`src/rtl/mat_wb_unit.sv`:
```
// Matrix writeback unit: arbitrates multi-row result bursts from the MU and LD
// sources, streams rows into the matrix register file and pulses the status
// table writeback on the final row of each burst.
module mat_wb_unit #(
  parameter int unsigned ROWS = 4,
  parameter int unsigned DW   = 64
) (
  input  logic                     CLK,
  input  logic                     RST,
  // Matrix-multiply unit source
  input  logic                     mu_valid,
  input  logic [5:0]               mu_sel,
  input  logic [1:0]               mu_tag,
  input  logic [DW-1:0]            mu_data,
  output logic                     mu_ready,
  // Matrix load unit source
  input  logic                     ld_valid,
  input  logic [5:0]               ld_sel,
  input  logic [1:0]               ld_tag,
  input  logic [DW-1:0]            ld_data,
  output logic                     ld_ready,
  // Register-file write port
  input  logic                     rf_ready,
  output logic                     rf_wen,
  output logic [5:0]               rf_sel,
  output logic [$clog2(ROWS)-1:0]  rf_row,
  output logic [DW-1:0]            rf_data,
  // Status table writeback
  output logic                     wb_write,
  output logic [5:0]               wb_sel,
  output logic [1:0]               wb_tag
);

  localparam int unsigned RW = $clog2(ROWS);

  typedef enum logic [0:0] {StIdle, StBurst} state_e;

  state_e          state_q, state_d;
  logic            grant_q, grant_d;   // 0: MU owns the burst, 1: LD
  logic            prio_q, prio_d;     // 0: MU preferred on contention, 1: LD
  logic [RW-1:0]   row_cnt_q, row_cnt_d;
  logic [5:0]      cur_sel_q, cur_sel_d;
  logic [1:0]      cur_tag_q, cur_tag_d;

  logic            rf_wen_q, rf_wen_d;
  logic [5:0]      rf_sel_q, rf_sel_d;
  logic [RW-1:0]   rf_row_q, rf_row_d;
  logic [DW-1:0]   rf_data_q, rf_data_d;
  logic            wb_write_q, wb_write_d;
  logic [5:0]      wb_sel_q, wb_sel_d;
  logic [1:0]      wb_tag_q, wb_tag_d;

  logic            src_valid;
  logic [DW-1:0]   src_data;
  logic            accept;
  logic            last;
  logic            pick;

  // Ready depends only on state, grant and rf_ready so there is no valid->ready path
  always_comb begin
    mu_ready = (state_q == StBurst) && !grant_q && rf_ready;
    ld_ready = (state_q == StBurst) &&  grant_q && rf_ready;
  end

  // Next-state, arbitration and registered output generation
  always_comb begin
    state_d    = state_q;
    grant_d    = grant_q;
    prio_d     = prio_q;
    row_cnt_d  = row_cnt_q;
    cur_sel_d  = cur_sel_q;
    cur_tag_d  = cur_tag_q;
    rf_wen_d   = 1'b0;
    rf_sel_d   = rf_sel_q;
    rf_row_d   = rf_row_q;
    rf_data_d  = rf_data_q;
    wb_write_d = 1'b0;
    wb_sel_d   = wb_sel_q;
    wb_tag_d   = wb_tag_q;

    src_valid = grant_q ? ld_valid : mu_valid;
    src_data  = grant_q ? ld_data  : mu_data;
    accept    = (state_q == StBurst) && src_valid && rf_ready;
    last      = accept && (row_cnt_q == RW'(ROWS - 1));
    // A lone requester wins outright; the pointer only breaks ties
    pick      = (mu_valid && ld_valid) ? prio_q : ld_valid;

    case (state_q)
      StIdle: begin
        if (mu_valid || ld_valid) begin
          grant_d   = pick;
          cur_sel_d = pick ? ld_sel : mu_sel;
          cur_tag_d = pick ? ld_tag : mu_tag;
          row_cnt_d = '0;
          state_d   = StBurst;
        end
      end
      StBurst: begin
        if (accept) begin
          row_cnt_d = row_cnt_q + 1'b1;
          rf_wen_d  = 1'b1;
          rf_sel_d  = cur_sel_q;
          rf_row_d  = row_cnt_q;
          rf_data_d = src_data;
          if (last) begin
            wb_write_d = 1'b1;
            wb_sel_d   = cur_sel_q;
            wb_tag_d   = cur_tag_q;
            prio_d     = ~grant_q;
            state_d    = StIdle;
          end
        end
      end
      default: state_d = StIdle;
    endcase
  end

  // State and output registers; reset discards any partial burst
  always_ff @(posedge CLK) begin
    if (RST) begin
      state_q    <= StIdle;
      grant_q    <= 1'b0;
      prio_q     <= 1'b0;
      row_cnt_q  <= '0;
      cur_sel_q  <= '0;
      cur_tag_q  <= '0;
      rf_wen_q   <= 1'b0;
      rf_sel_q   <= '0;
      rf_row_q   <= '0;
      rf_data_q  <= '0;
      wb_write_q <= 1'b0;
      wb_sel_q   <= '0;
      wb_tag_q   <= '0;
    end else begin
      state_q    <= state_d;
      grant_q    <= grant_d;
      prio_q     <= prio_d;
      row_cnt_q  <= row_cnt_d;
      cur_sel_q  <= cur_sel_d;
      cur_tag_q  <= cur_tag_d;
      rf_wen_q   <= rf_wen_d;
      rf_sel_q   <= rf_sel_d;
      rf_row_q   <= rf_row_d;
      rf_data_q  <= rf_data_d;
      wb_write_q <= wb_write_d;
      wb_sel_q   <= wb_sel_d;
      wb_tag_q   <= wb_tag_d;
    end
  end

  assign rf_wen   = rf_wen_q;
  assign rf_sel   = rf_sel_q;
  assign rf_row   = rf_row_q;
  assign rf_data  = rf_data_q;
  assign wb_write = wb_write_q;
  assign wb_sel   = wb_sel_q;
  assign wb_tag   = wb_tag_q;

endmodule

```
`config.mk`:
```
export PLATFORM = asap7
export DESIGN_NAME = mat_wb_unit
export DESIGN_NICKNAME = d
export VERILOG_FILES = /design/src/rtl/mat_wb_unit.sv
export SDC_FILE = /design/constraint.sdc
export NUM_CORES = 1
export LEC_CHECK = 0
export ABC_AREA = 0
export BUFFER_PORTS_ARGS = -buffer_cell BUFx2_ASAP7_75t_R
export CAP_MARGIN = 25
export CORE_MARGIN = 1.2
export CORE_UTILIZATION = 39
export CORNER = BC
export DETAILED_ROUTE_END_ITERATION = 10
export PLACE_DENSITY = 0.75
export SYNTH_ARGS = -nofsm -noshare
export SYNTH_HDL_FRONTEND = slang
export SYNTH_SLANG_ARGS = --single-unit
export TNS_END_PERCENT = 50
```
`constraint.sdc`:
```
# times in ps, capacitances in fF
create_clock -name CLK -period 200 [get_ports CLK]
set_input_delay 60 -clock CLK [delete_from_list [all_inputs] [get_ports CLK]]
set_output_delay 60 -clock CLK [all_outputs]
set_load 1 [all_outputs]
```
==> results.toml <==
[clocking]
clkLatencyLatePin_ps = 50
cts_tree = "built"
numCtsBuffers = 9
cts-root-buf = "BUFx4"
cts.sinks = 95
holdBufCountCts = 0
cts.path.max_buffers = 2
htreeDepth = 3
clkTransAtPathRegs_ps = 23

[worst_setup_path]
crit_path_end_kind = "output port"
slowest_delay_ps = 53
slowest_stage = "DFFHQNx2"
path_max_fanout = 4
crit_buf_inv = 2
critPathTopFamily = "flip-flops"
critical_path.cell_chain = "BUFx16f -> AND3x1 -> BUFx3"
cp.required_ps = 140
crit_arrival_ps = 151
crit_type = "reg2out"
start_kind = "flip-flop"

[place]
place_inst = 883
port_buffers = 232
place_congestion = 0.548
placed_area_um2 = 88.5
dp_hpwl_um = 1310

[cells_and_area]
final_util = 0.520
drive_above_1_share = 0.545
finalNetCount = 951
diodes = 0
instances_no_fill = 905
design_area_um2 = 91.8
syn2layout_area_growth_pct = 30.4

[run_status]
status = "finished, violations left"
violations = "negative setup slack"

[sta]
fin_crit_sh = 1.05
clock_skew_ps = 3.66
tightest_slew_ps = 65.8
drv_slew = 0
rsz0062_at_grt = "true"
fin_crit_ps = 211
worst_slack_ps = -10.5
fmax_mhz = 4750
hold_viol = 0
slew-limit-headroom = 0.794
finalSetupViolations = 2

[floorplanning]
dieArea_um2 = 251
io_pins = 233
die_h_um = 15.8
start_util = 0.399
core-area_um2 = 176
num_rows = 49
fp.dieW_um = 15.8

[power]
irDropWorstVdd_v = 0.00534
p_leak_nw = 59.9
power_density_nw_per_um2 = 18300

[run]
maxCapViolCount = 0

[route]
wl_m3_um = 768
routed_via_density = 6.57
routedLengthm2_um = 684
routedWlPerCell_um = 2.00
drc = 0
vias = 5945
finalWirelength_um = 1810
drtPass1Iterations = 4
dr_wl_m4_um = 245
drt_iter0_drc = 181
drtAntennaViolNets = 0

[synth]
ys_types = 24
synthCells = 587
syn_area_per_cell_um2 = 0.120
ys_ff_latch = 95
synth_nets = 736
seq_area_frac_synth = 0.394
yosys_warnings = 1
synth_area_um2 = 70.4

[worst_hold_path]
hp-class = "in2reg"

[grt]
grt_first_pass_wirelength_um = 2800
track_usage = 0.0872
grt_pass1_vias = 5643
grt_overflow = 0
grt_start_max_net_pins = 49
## kinds of logic (layout without fill, tap and decap cells)
group / Yosys count / in the layout / share of synthesized area
AOI/OAI and AO/OA: 253 / 253 / 0.365
buffers and inverters: 146 / 366 / 0.120
DFF: 95 / 95 / 0.394
and+or+nand+nor: 93 / 93 / 0.121
## layer usage
layer  part of all wire  up-vias  global-route usage
M5                0.060        0              0.0340
M3                 0.43      434               0.158
M1                    -     2419                   -
M2                 0.38     2977               0.194
M7                    0        -                   0
M6                    0        0                   0
M4                 0.14      115              0.0426
## path summary, 6_finish.rpt
path              from      endpoint  slack (ps)  cells after the start
max reg2reg    grant_q    rf_data[3]           6                      5
max            grant_q      mu_ready         -11                      3
min          ld_sel[1]  cur_sel_q[1]          36                      3
min reg2reg     prio_q        prio_q          41                      1
## through the flow
stage | hold WS, ps | worst slack (ps) | power [mW] | TNS (ps)
2_1_floorplan | 38.6 | 15.6 | 1.09 | 0
3_3_place_gp | 39.9 | -3.41 | 1.21 | -20.6
3_5_place_dp | 39.7 | -4.12 | 1.21 | -50.8
4_1_cts | 33.7 | -18.9 | 1.69 | -35.1
5_1_grt | 32.8 | -16.3 | 1.73 | -29.7
6_report | 35.6 | -10.5 | 1.68 | -18.0
## registers in the layout (all words and copies together) (netlist names)
register / cells
prio_q: 1
state_q: 1
rf_row: 2
wb_write: 1
cur_tag_q: 2
grant_q: 1
rf_data: 64
cur_sel_q: 6
wb_tag: 2
rf_wen: 1
rf_sel: 6
wb_sel: 6
row_cnt_q: 2
## synthesized netlist by cell type
cell type  number  area, um2
INVx1          94       4.11
OR4x1           1      0.102
AO21x2          1      0.102
AOI211x1       11       1.92
DFFHQNx1       95       27.7
OA211x2        73       8.51
AND2x2         68       5.95
OAI21x1         1      0.117
AND3x1          6      0.525
AO221x1         1      0.146
BUFx4f          5      0.583
OR3x1           1     0.0875
BUFx2          29       2.11
INVx2           1     0.0583
AND5x1          1      0.117
AO22x1          1      0.131
AND4x1          9      0.919
AO21x1        143       12.5
BUFx6f          2      0.292
NAND2x1         3      0.262
NAND3x2         1      0.292
NOR2x1          3      0.262
OA21x2         22       2.25
BUFx3          15       1.31
## cells in the final DEF (no fill, tap or decap), types with 2 or more instances in the layout
cell type  netlist  layout
INVx2            1       2
BUFx2           29     230
OA211x2         73      73
OA21x2          22      22
NOR2x1           3       3
INVx1           94      93
AND4x1           9       9
BUFx24           0       3
DFFHQNx1        95      93
BUFx6f           2       6
BUFx3           15      14
AND2x2          68      68
AOI211x1        11      11
BUFx4            0      10
AND3x1           6       6
DFFHQNx2         0       2
AO21x1         143     143
NAND2x1          3       3
## final cells by class
| type | instances | area (um2) |
|---|---|---|
| clock buffer | 11 | 1.47 |
| clock inverter | 5 | 0.962 |
| fill | 929 | 84.7 |
| inverter | 95 | 4.18 |
| multi-input combinational | 346 | 34.2 |
| sequential | 95 | 27.7 |
| tap | 98 | 2.86 |
| timing repair buffer | 255 | 20.3 |
## worst register-to-register path: stages (launching register included)
cell      delay [ps]
DFFHQNx2          54
AND2x2            21
AO21x2            26
BUFx24            25
AO21x1            41
OA211x2           25
## power by group
part	internal (mW)	total, mW	switching (mW)	leakage (nW)
clock	0.210	0.487	0.278	1.67
sequential	0.764	0.777	0.0137	15.6
combinational	0.244	0.413	0.169	42.7
## repair_timing
item	CTS	global route
gates cloned	2	0
gates resized for setup	9	1
setup endpoints to repair	2	2
setup buffers	3	2
pin swaps	0	1
Note: power is estimated with default switching activity, not from simulation.
